`config.mk`:
```
export PLATFORM = asap7
export DESIGN_NAME = l2_dir
export DESIGN_NICKNAME = d
export VERILOG_FILES = /design/src/rtl/l2_dir.sv
export SDC_FILE = /design/constraint.sdc
export NUM_CORES = 1
export LEC_CHECK = 0
export ABC_AREA = 1
export BUFFER_PORTS_ARGS = -buffer_cell BUFx2_ASAP7_75t_R
export CORE_UTILIZATION = 45
export CORNER = TC
export DETAILED_ROUTE_END_ITERATION = 8
export REMOVE_ABC_BUFFERS = 1
export SYNTH_ARGS = -nofsm -noshare
export SYNTH_HDL_FRONTEND = slang
export SYNTH_SLANG_ARGS = --single-unit
```
`constraint.sdc`:
```
# times in ps, capacitances in fF
create_clock -name clk -period 760 [get_ports clk]
set_clock_uncertainty 20 [all_clocks]
set_input_delay 76 -clock clk [delete_from_list [all_inputs] [get_ports clk]]
set_output_delay 76 -clock clk [all_outputs]
set_load 2 [all_outputs]
```
`src/rtl/l2_dir.sv`:
```
// l2_dir: directory controller for a two-core L2 with 32 tagged lines.
// Serves one core request at a time and sequences memory, forward and invalidate traffic.
`ifndef CCP_DEFINE_H
`define CCP_DEFINE_H
`define MSG_WIDTH 8
`define DATA_WIDTH 32
`define TAG_WIDTH 5
`define OWNER_BITS 1
`define DIR_WIDTH 2
`define MESI_WIDTH 2
`define TAG_ARRAY 32
`define MSG_TYPE_EMPTY 8'd0
`define MSG_TYPE_LOAD_REQ 8'd1
`define MSG_TYPE_STORE_REQ 8'd2
`define MSG_TYPE_DATA_ACK 8'd3
`define MSG_TYPE_LOAD_MEM 8'd4
`define MSG_TYPE_LOAD_MEM_ACK 8'd5
`define MSG_TYPE_STORE_MEM 8'd6
`define MSG_TYPE_LOAD_FWD 8'd7
`define MSG_TYPE_STORE_FWD 8'd8
`define MSG_TYPE_LOAD_FWDACK 8'd9
`define MSG_TYPE_STORE_FWDACK 8'd10
`define MSG_TYPE_INV_FWD 8'd11
`define MSG_TYPE_INV_FWDACK 8'd12
`define MESI_I 2'd0
`define MESI_S 2'd1
`define MESI_E 2'd2
`define MESI_M 2'd3
`define DIR_I 2'd0
`define DIR_S 2'd1
`define DIR_EM 2'd2
`endif

module l2_dir (
   input  logic                   clk,
   input  logic                   rst,
   input  logic [`MSG_WIDTH-1:0]  msg1_type,
   input  logic [`DATA_WIDTH-1:0] msg1_data,
   input  logic [`TAG_WIDTH-1:0]  msg1_tag,
   input  logic [`OWNER_BITS-1:0] msg1_source,
   output logic                   msg1_ready,
   input  logic [`MSG_WIDTH-1:0]  msg3_type,
   input  logic [`DATA_WIDTH-1:0] msg3_data,
   input  logic [`TAG_WIDTH-1:0]  msg3_tag,
   input  logic [`OWNER_BITS-1:0] msg3_source,
   output logic [`MSG_WIDTH-1:0]  msg2_type,
   output logic [`DATA_WIDTH-1:0] msg2_data,
   output logic [`TAG_WIDTH-1:0]  msg2_tag,
   output logic [`TAG_WIDTH-1:0]  msg2_load_tag,
   output logic [`MESI_WIDTH-1:0] mesi_send,
   output logic [`OWNER_BITS-1:0] cache_owner,
   output logic [`DIR_WIDTH-1:0]  share_list
);
   typedef enum logic [2:0] {IDLE, MEM_WAIT, FWD_WAIT, INV_WAIT, RESP} state_t;
   state_t state, state_nxt;

   logic [`TAG_ARRAY-1:0]  l2_valid;
   logic [1:0]             dir_state [`TAG_ARRAY];
   logic [`OWNER_BITS-1:0] owner     [`TAG_ARRAY];
   logic [`DIR_WIDTH-1:0]  sharers   [`TAG_ARRAY];
   logic [`DATA_WIDTH-1:0] data      [`TAG_ARRAY];

   logic                   req_store;
   logic                   req_fwd;
   logic [`TAG_WIDTH-1:0]  req_tag;
   logic [`OWNER_BITS-1:0] req_src;
   logic [`DIR_WIDTH-1:0]  pending;

   logic is_load, is_store, fwd_need, inv_need;
   logic tag_hit, mem_ack, fwd_ack, inv_ack, data_we;
   logic [`DIR_WIDTH-1:0] src_bit, inv_mask, ack_bit, req_bit, old_bit;
   logic unused_msg1;

   assign unused_msg1 = ^msg1_data;

   assign is_load    = msg1_type == `MSG_TYPE_LOAD_REQ;
   assign is_store   = msg1_type == `MSG_TYPE_STORE_REQ;
   assign msg1_ready = (state == IDLE) && (is_load || is_store);

   assign src_bit  = `DIR_WIDTH'(1) << msg1_source;
   assign inv_mask = sharers[msg1_tag] & ~src_bit;
   assign fwd_need = dir_state[msg1_tag] == `DIR_EM &&
                     owner[msg1_tag] != msg1_source;
   assign inv_need = dir_state[msg1_tag] == `DIR_S &&
                     is_store && inv_mask != '0;

   assign ack_bit = `DIR_WIDTH'(1) << msg3_source;
   assign req_bit = `DIR_WIDTH'(1) << req_src;
   assign old_bit = `DIR_WIDTH'(1) << owner[req_tag];

   assign tag_hit = msg3_tag == req_tag;
   assign mem_ack = msg3_type == `MSG_TYPE_LOAD_MEM_ACK && tag_hit;
   assign fwd_ack = (msg3_type == `MSG_TYPE_LOAD_FWDACK ||
                     msg3_type == `MSG_TYPE_STORE_FWDACK) &&
                    tag_hit && msg3_source == owner[req_tag];
   assign inv_ack = msg3_type == `MSG_TYPE_INV_FWDACK && tag_hit &&
                    (pending & ack_bit) != '0;

   always_comb begin
      state_nxt = state;
      unique case (state)
         IDLE: if (msg1_ready) begin
            if (!l2_valid[msg1_tag]) state_nxt = MEM_WAIT;
            else if (fwd_need)       state_nxt = FWD_WAIT;
            else if (inv_need)       state_nxt = INV_WAIT;
            else                     state_nxt = RESP;
         end
         MEM_WAIT: if (mem_ack) state_nxt = RESP;
         FWD_WAIT: if (fwd_ack) state_nxt = RESP;
         INV_WAIT:
            if (inv_ack && (pending & ~ack_bit) == '0) state_nxt = RESP;
         RESP:    state_nxt = IDLE;
         default: state_nxt = IDLE;
      endcase
   end

   assign data_we = !rst && ((state == MEM_WAIT && mem_ack) ||
                             (state == FWD_WAIT && fwd_ack));

   // Line data is never reset; l2_valid guards every read of it.
   always_ff @(posedge clk) begin
      if (data_we) data[req_tag] <= msg3_data;
   end

   always_ff @(posedge clk) begin
      if (rst) begin
         state     <= IDLE;
         req_store <= 1'b0;
         req_fwd   <= 1'b0;
         req_tag   <= '0;
         req_src   <= '0;
         pending   <= '0;
         l2_valid  <= '0;
         for (int i = 0; i < `TAG_ARRAY; i++) begin
            dir_state[i] <= `DIR_I;
            owner[i]     <= '0;
            sharers[i]   <= '0;
         end
         msg2_type     <= `MSG_TYPE_EMPTY;
         msg2_data     <= '0;
         msg2_tag      <= '0;
         msg2_load_tag <= '0;
         mesi_send     <= `MESI_I;
         cache_owner   <= '0;
         share_list    <= '0;
      end else begin
         state      <= state_nxt;
         msg2_type  <= `MSG_TYPE_EMPTY;
         share_list <= '0;
         unique case (state)
            IDLE: if (msg1_ready) begin
               req_store <= is_store;
               req_tag   <= msg1_tag;
               req_src   <= msg1_source;
               req_fwd   <= 1'b0;
               pending   <= '0;
               if (state_nxt == MEM_WAIT) begin
                  msg2_type     <= `MSG_TYPE_LOAD_MEM;
                  msg2_tag      <= msg1_tag;
                  msg2_load_tag <= msg1_tag;
               end else if (state_nxt == FWD_WAIT) begin
                  msg2_type   <= is_store ? `MSG_TYPE_STORE_FWD
                                          : `MSG_TYPE_LOAD_FWD;
                  msg2_tag    <= msg1_tag;
                  cache_owner <= owner[msg1_tag];
                  req_fwd     <= 1'b1;
               end else if (state_nxt == INV_WAIT) begin
                  msg2_type  <= `MSG_TYPE_INV_FWD;
                  msg2_tag   <= msg1_tag;
                  share_list <= inv_mask;
                  pending    <= inv_mask;
               end
            end
            MEM_WAIT: if (mem_ack) begin
               l2_valid[req_tag]  <= 1'b1;
               dir_state[req_tag] <= `DIR_I;
            end
            FWD_WAIT: ;
            INV_WAIT: if (inv_ack) pending <= pending & ~ack_bit;
            RESP: begin
               msg2_type   <= `MSG_TYPE_DATA_ACK;
               msg2_data   <= data[req_tag];
               msg2_tag    <= req_tag;
               cache_owner <= req_src;
               if (req_store) begin
                  mesi_send          <= `MESI_M;
                  dir_state[req_tag] <= `DIR_EM;
                  owner[req_tag]     <= req_src;
                  sharers[req_tag]   <= '0;
               end else if (req_fwd) begin
                  // The previous owner keeps a shared copy after forwarding.
                  mesi_send          <= `MESI_S;
                  dir_state[req_tag] <= `DIR_S;
                  sharers[req_tag]   <= sharers[req_tag] | req_bit | old_bit;
               end else if (dir_state[req_tag] == `DIR_I) begin
                  mesi_send          <= `MESI_E;
                  dir_state[req_tag] <= `DIR_EM;
                  owner[req_tag]     <= req_src;
                  sharers[req_tag]   <= '0;
               end else if (dir_state[req_tag] == `DIR_S) begin
                  mesi_send        <= `MESI_S;
                  sharers[req_tag] <= sharers[req_tag] | req_bit;
               end else begin
                  mesi_send <= `MESI_E;
               end
            end
            default: ;
         endcase
      end
   end
endmodule

```
==> metrics.txt, run 1 <==
status=finished, final reports clean; clock tree buffer depth=3; grt total ovfl=0; Adder-Cell Fraction of Synth Area=0%; Tot Pwr=4.08 mW; Root Buffer=BUFx16f; synthesized flop and latch total=1284; post-route insts no fill=7250; fraction of layout instances using a drive strength above 1=16.9%; # IOs=150; Final HPWL DP=15600 µm; Critical Path AT=771 ps; DP Cell Count=7112; number of CTS-inserted buffers=74; number of buffers added on ports=113; chip width=48.4 µm; Power Dens Cells=4140 nW/µm²; CTS tree=done; fillers=10578; Setup TNS=0 ps; routed wl M4=1910 µm; Wirelength per Cell=3.33 µm; final antenna-violating net count=0; Slew HR=18.3%; Final Critical Period=704 ps; FP Rows=171; DR pass1 iterations=5; Setup CP Type=flip-flop to flip-flop; slowest cell on the critical path=DFFHQNx3; hold depth=4; crit end category=flip-flop; design area=986 µm²; Worst-Skew Late Latency=102 ps; PostCTS Resize Cnt=0; first-pass GRT wire length=34700 µm; largest family of logic cells by synthesized area=compound AO/OA/AOI/OAI gates; Seq. cell area=374 µm²; Inserted Diodes=0; dpl cell area=944 µm²; Crit path required time=826 ps; Reg clk slew, reported paths=17 ps; top_reg_cell synth=DFFHQNx1; RSZ-0062 raised after global routing=false; worst reg2reg path depth=16; Hold Path Class=input port to flip-flop; worst vdd ir=0.00232 V; dpl ws=98.0 ps; H-tree Lvls=3; crit-path leading delay family=simple AND/OR/NAND/NOR gates; Initial DRC Count=1156; synth unique cells=40; setup bufs post-CTS=0; yosys warns=1; RePlAce Congestion=0.577; Crit path depth=16; Core Area=2140 µm²; maxcap violations=0; routed vias/inst=8.70; post-synthesis compound-gate area fraction=32.6%; M3 Routed Length=12000 µm; die area=2340 µm²; CP startpoint kind=flip-flop; post-route M2 wirelength=9850 µm; Final period util=92.7%; clock sink total=1284; Critical Path Fanout Max=29; Total Routed Length=24100 µm; post-synthesis xor/xnor area fraction=0.0993%; via count=63088; CP bufs+invs=3; max frequency=1420 MHz; largest net degree at the start of global routing=78; Post-synth ARST share=0%; Synth Instances=6989; Lkg Pwr=1040 nW; Setup WS post-layout=55.7 ps; Initial Util=45.3%; Post-Syn Area per Cell=0.139 µm²; vias in the first global route=54974; Final Hold Viols=0; DRC violations left=0; post-synthesis simple-gate area fraction=18.7%; Layout Nets=6860; GR Util All Layers=12.1%; Mapped Area=969 µm²; Seq/Total Area, Yosys=38.6%; Slew Limit Fails=0; critical path, cell by cell=INVx3 -> NAND2x1 -> NAND2x1 -> OAI21x1 -> AOI21x1 -> AOI21x1 -> NAND2x1 -> AOI21x1 -> OAI21x1 -> OA21x2 -> OR2x2 -> BUFx6f -> NOR2x2 -> BUFx24 -> NAND2x2 -> OAI21x1; crit-path max cell delay=75 ps; area of the multi-input gates=498 µm²; synth-to-layout area growth=1.73%; actual slew at the worst max-slew pin=262 ps; final setup fails=0; Die H=48.4 µm
-- synthesized netlist by cell type (26+ instances only) --
master	n	area [µm²]
INVx1	562	24.6
NOR2x2	35	5.10
OR3x1	84	7.35
OA22x2	218	31.8
AO21x1	278	24.3
OAI21x1	1420	166
AO221x1	94	13.7
OA211x2	60	7.00
AO32x1	32	3.73
BUFx2	380	27.7
NAND2x2	234	34.1
BUFx12f	89	23.4
DFFHQNx1	1284	374
NOR2x1	224	19.6
AND3x1	45	3.94
OA21x2	39	3.98
OAI22x1	179	26.1
BUFx4f	39	4.55
AOI221x1	39	7.96
NAND2x1	1128	98.7
BUFx6f	73	10.6
AOI21x1	226	26.4
AND5x1	26	3.03
AND2x2	60	5.25
BUFx3	36	3.15
-- sequential cells by signal (all words and copies together), names as in the netlist, 3 cells and up, named ones only --
name           flops
l2_valid          32
msg2_tag           5
msg2_type          3
msg2_data         32
req_tag            5
dir_state         64
msg2_load_tag      5
state              3
data            1024
owner             32
sharers           64
-- placed cells by master, fill, tap and decap left out, types with 45 or more instances in the layout --
| master | n |
|---|---|
| NAND2x2 | 234 |
| AO21x1 | 278 |
| INVx1 | 553 |
| DFFHQNx1 | 1281 |
| AND2x2 | 60 |
| AND3x1 | 45 |
| AOI21x1 | 226 |
| OA211x2 | 60 |
| OR3x1 | 84 |
| NOR2x1 | 224 |
| NAND2x1 | 1128 |
| BUFx24 | 78 |
| OA22x2 | 218 |
| BUFx6f | 72 |
| OAI21x1 | 1420 |
| BUFx2 | 125 |
| OAI22x1 | 179 |
| AO221x1 | 94 |
| BUFx3 | 138 |
-- timing repair --
item,CTS,global route
hold buffers,6,0
hold endpoints to repair,8,0
endpoints found under the setup margin,0,0
-- power by group --
part           total (mW)  internal [mW]  leakage [nW]  switching (mW)
clock                1.93           1.18          65.9           0.754
sequential           2.00           2.00           274        0.000578
combinational       0.150         0.0341           705           0.116
-- final cells by class --
type                            count  share of cell area (%)
Multi-Input combinational cell   4495                    50.5
Sequential cell                  1284                    38.0
Clock buffer                      113                    4.04
Timing Repair Buffer              339                    3.45
Inverter                          568                    2.56
Tap cell                          428                    1.27
Clock inverter                     19                   0.204
Tie cell                            4                  0.0177
-- metrics by stage --
| step | hold WS, ps | utilization [%] |
|---|---|---|
| floorplan | 29.2 | - |
| global placement | 30.5 | 44.1 |
| detailed placement | 31.0 | 44.1 |
| CTS | 8.33 | 46.1 |
| global route | 17.3 | 46.1 |
| finish | 22.9 | 46.1 |
-- path summary, 6_finish.rpt --
kind / start / endpoint / slack (ps)
worst max-delay path: flip-flop / data[12][18] / 56
worst min-delay path: rst / owner[2] / 23
worst max register to register: flip-flop / data[12][18] / 56
worst min register to register: data[21][9] / data[21][9] / 31
-- cell families after synthesis --
group	count (synthesis)
flops	1284
buf+inv	1209
xor+xnor	6
simple gates	1867
other cells	1
compound gates	2622
-- metal layers --
metal	GRT usage, %	part of all wire (%)
M7	0	0
M6	0	0
M5	1.59	1.6
M4	1.74	7.9
M3	25.5	50
M2	30.0	41
-- tightest hold or removal path, cell delays in order --
cell and delay [ps]:
BUFx2 13, BUFx3 25, OR3x1 25, OAI21x1 8
(Power assumes the default switching activity.)
==> run 2: changes to the inputs <==
Settings changed: PLACE_DENSITY from default to 0.73.
==> metrics.txt, run 2 (same netlist as run 1, synthesis figures left out) <==
Setup CP Type=flip-flop to flip-flop; DR pass1 iterations=4; GR Util All Layers=11.4%; actual slew at the worst max-slew pin=283 ps; Slew Limit Fails=0; FP Rows=171; largest net degree at the start of global routing=83; Layout Nets=6845; H-tree Lvls=3; Final period util=87.8%; fillers=9697; post-layout utilization of the core=46.0%; Inserted Diodes=0; via count=63121; status=finished, final reports clean; Final HPWL DP=14800 µm; maxcap violations=0; Critical Path Fanout Max=82; DRC violations left=0; crit end category=flip-flop; commonest non-fill, non-tap cell in the layout=OAI21x1; Initial Util=45.3%; fraction of layout instances using a drive strength above 1=16.7%; vias in the first global route=56094; worst vdd ir=0.00229 V; clock tree buffer depth=3; commonest non-fill, non-tap cells in the layout=OAI21x1 (1420), DFFHQNx1 (1281), NAND2x1 (1128); first-pass GRT wire length=33200 µm; Total Routed Length=22700 µm; RePlAce Congestion=0.580; post-route insts no fill=7235; Reg with most FFs=data; CP startpoint kind=flip-flop; max frequency=1500 MHz; CTS tree=done; Final Critical Period=668 ps; clock sink total=1284; Worst-Skew Late Latency=98 ps; Reg clk slew, reported paths=20 ps; Lkg Pwr=1040 nW; final setup fails=0; setup bufs post-CTS=0; chip width=48.4 µm; Initial DRC Count=1242; final antenna-violating net count=0; routed vias/inst=8.72; Hold Path Class=input port to flip-flop; Root Buffer=BUFx16f; Crit path required time=823 ps; Slew HR=11.7%; max reg flops=1024; synth-to-layout area growth=1.54%; Core Area=2140 µm²; RSZ-0062 raised after global routing=false; Critical Path AT=731 ps; Tot Pwr=4.00 mW; Setup TNS=0 ps; top flop regs=data x1024, dir_state x64, sharers x64; Die H=48.4 µm; Power Dens Cells=4070 nW/µm²; number of CTS-inserted buffers=71; DP Cell Count=7105; number of buffers added on ports=113; die area=2340 µm²; Wirelength per Cell=3.14 µm; PostCTS Resize Cnt=0; # IOs=150; grt total ovfl=0; Final Hold Viols=0
==> run 2: timing repair <==
action,4_1_cts,5_1_grt
endpoints found under the hold margin,3,0
setup endpoints to repair,0,0
hold buffers,1,0
==> run 2: report_power, final <==
part	switching (mW)	internal [mW]	leakage [nW]
Combinational	0.113	0.0329	705
Sequential	0.000672	2.00	274
Clock	0.756	1.10	62.8
Total	0.870	3.13	1040
==> run 2: worst paths after layout <==
check	from	end	slack [ps]	cells past startpoint
worst max-delay path	flip-flop	data[10][6]	92	15
worst min-delay path	rst	msg2_data[15]	18	3
worst max register to register	flip-flop	data[10][6]	92	15
worst min register to register	data[21][3]	data[21][3]	31	1
==> run 2: stage by stage <==
step,setup WS (ps),hold WS (ps),cell area (µm²)
2_1_floorplan,-684,29.2,897
3_3_place_gp,110,30.3,943
3_5_place_dp,106,30.8,943
4_1_cts,120,6.33,984
5_1_grt,87.4,15.2,984
6_report,92.4,18.2,984
==> run 2: worst max-delay path, cell delays in order (launching register included) <==
cell	delay (ps)
DFFHQNx2	69
BUFx10	45
NAND2x1	41
AOI21x1	21
OAI21x1	21
AOI21x1	21
OAI21x1	28
AOI21x1	17
OAI21x1	22
OA21x2	37
OR2x2	31
BUFx3	51
NOR2x2	49
BUFx6f	38
NAND2x1	35
OAI21x1	17
==> run 2: layer usage <==
metal | share of wire (%) | GRT usage (%) | wire [µm] | vias to the layer above
M7 | 0 | 0 | 0 | -
M6 | 0.031 | 0 | 7 | 0
M5 | 2.2 | 1.65 | 502 | 6
M4 | 12 | 2.54 | 2640 | 357
M3 | 50 | 24.0 | 11400 | 3956
M2 | 36 | 27.0 | 8200 | 35792
M1 | - | - | - | 23010
==> run 2: final cells by class <==
type | instances | area [µm²] | area share, %
Sequential cell | 1284 | 374 | 38.0
Tap cell | 428 | 12.5 | 1.27
Clock buffer | 110 | 37.1 | 3.77
Clock inverter | 19 | 3.79 | 0.385
Timing Repair Buffer | 327 | 33.2 | 3.37
Inverter | 568 | 25.3 | 2.57
Multi-Input combinational cell | 4495 | 498 | 50.6
Tie cell | 4 | 0.175 | 0.0178
==> run 3: changes to the inputs <==
Settings changed: CORE_UTILIZATION 45 to 60, PLACE_DENSITY 0.73 to 0.89.
==> metrics.txt, run 3 (same netlist as run 1, synthesis figures left out) <==
Initial DRC Count=1269; first-pass GRT wire length=32200 µm; hold slack=16.8 ps; GR Util All Layers=14.1%; post-route M2 wirelength=6730 µm; routed vias/inst=8.85; Reg clk slew, reported paths=18 ps; post-route insts no fill=7139; critical path, cell by cell=BUFx10 -> NAND2x1 -> AOI21x1 -> OAI21x1 -> AOI21x1 -> OAI21x1 -> AOI21x1 -> OAI21x1 -> OA21x2 -> OR2x2 -> BUFx6f -> NOR2x2 -> BUFx10 -> NAND2x1 -> OAI21x1; PostCTS Resize Cnt=0; Hold Path Class=input port to flip-flop; die area=1780 µm²; CP startpoint kind=flip-flop; Initial Util=60.5%; via count=63163; Final Hold Viols=0; number of CTS-inserted buffers=70; Clk pwr share=40.9%; R2R Setup Slk=29 ps; max frequency=1370 MHz; maxcap violations=0; slowest cell on the critical path=DFFHQNx2; DP Cell Count=7010; Slew Limit Fails=0; number of buffers added on ports=113; Reg with most FFs=data; crit-path max cell delay=68 ps; vias in the first global route=57659; final antenna-violating net count=0; worst vdd ir=0.00210 V; synth-to-layout area growth=-0.197%; Wirelength per Cell=3.01 µm; fraction of layout instances using a drive strength above 1=16.2%; Total Routed Length=21500 µm; Root Buffer=BUFx8; clock sink total=1284; grt total ovfl=0; Lkg Pwr=1010 nW; Hold Buf Count CTS=4; DRC violations left=0; FP Rows=148; clock tree buffer depth=3; Flop pwr share=55.0%; Die H=42.2 µm; Power Dens Cells=3750 nW/µm²; RePlAce Congestion=0.586; RSZ-0062 raised after global routing=false; crit end category=flip-flop; commonest non-fill, non-tap cells in the layout=OAI21x1 (1420), DFFHQNx1 (1281), NAND2x1 (1128); routed wl M4=3050 µm; Final HPWL DP=13800 µm; sw frac=23.1%; Setup TNS=0 ps; Inserted Diodes=0; Slew HR=9.35%; Core Area=1600 µm²; CP dominant cell by count=OAI21x1; Final period util=96.2%; actual slew at the worst max-slew pin=290 ps; Net Switching=0.836 mW; Setup CP Type=flip-flop to flip-flop; Worst-Skew Late Latency=108 ps; H-tree Lvls=3; commonest non-fill, non-tap cell in the layout=OAI21x1; Logic pwr share=4.0%; # IOs=150; top flop regs=data x1024, dir_state x64, sharers x64; Critical Path AT=804 ps; largest net degree at the start of global routing=83; internal power=2.79 mW; fillers=7221; chip width=42.2 µm; Final Critical Period=731 ps; setup bufs post-CTS=0; Crit path required time=833 ps; max reg flops=1024; Layout Nets=6809; Critical Path Fanout Max=82; final setup fails=0; M3 Routed Length=11100 µm; CTS tree=done; status=finished, final reports clean; DR pass1 iterations=5
## run 3: changes by cell type in the layout (fill, tap and decap cells not counted), moves of 6 or more
cell / change
BUFx4f: -6
BUFx3: -27
BUFx6f: -11
BUFx2: +6
BUFx8: +9
BUFx16f: +55
BUFx24: -68
## run 3: final cells by class
cell class                      instances  area [µm²]  area share [%]
Clock inverter                         19        2.73           0.282
Multi-Input combinational cell       4495         498            51.5
Tie cell                                4       0.175          0.0181
Tap cell                              371        10.8            1.12
Clock buffer                          106        27.2            2.81
Timing Repair Buffer                  292        29.0            3.00
Sequential cell                      1284         374            38.7
Inverter                              568        25.2            2.61
## run 3: per-stage QoR
| step | power [mW] | area [µm²] | util, % | setup slack, ps |
|---|---|---|---|---|
| after floorplan | 2.14 | 897 | - | -684 |
| after global placement | 2.21 | 937 | 58.5 | 122 |
| after detailed placement | 2.21 | 937 | 58.5 | 113 |
| after CTS | 3.62 | 967 | 60.3 | 102 |
| after global routing | 3.67 | 967 | 60.3 | 62.3 |
| final | 3.62 | 967 | 60.3 | 29.0 |
## run 3: worst paths after layout
| kind | from | endpoint | cells past startpoint |
|---|---|---|---|
| worst max-delay path | flip-flop | data[12][23] | 15 |
| worst min-delay path | msg3_source | pending[1] | 5 |
| worst max register to register | flip-flop | data[12][23] | 15 |
| worst min register to register | data[21][12] | data[21][12] | 1 |
## run 3: worst max-delay path: cells and delay by family (launching register included)
kind | cells | cell delay [ps]
DFF | 1 | 68
AOI/OAI and AO/OA | 8 | 187
and+or+nand+nor | 4 | 170
buffers and inverters | 3 | 118
## run 3: routing by layer
metal,up-vias,part of all wire (%),GRT usage (%)
M7,-,0.047,0.0586
M6,4,0.023,0
M5,8,2.6,2.69
M4,452,14,3.08
M3,4736,52,31.0
M2,35028,31,31.5
M1,22935,-,-
## run 3: power by group through the flow
stage | combinational, mW | sequential [mW] | clock (mW)
after global routing | 0.149 | 1.99 | 1.53
after global placement | 0.142 | 2.07 | 0
final | 0.146 | 2.00 | 1.48
after CTS | 0.144 | 2.00 | 1.48
after detailed placement | 0.143 | 2.07 | 0
after floorplan | 0.0726 | 2.07 | 0
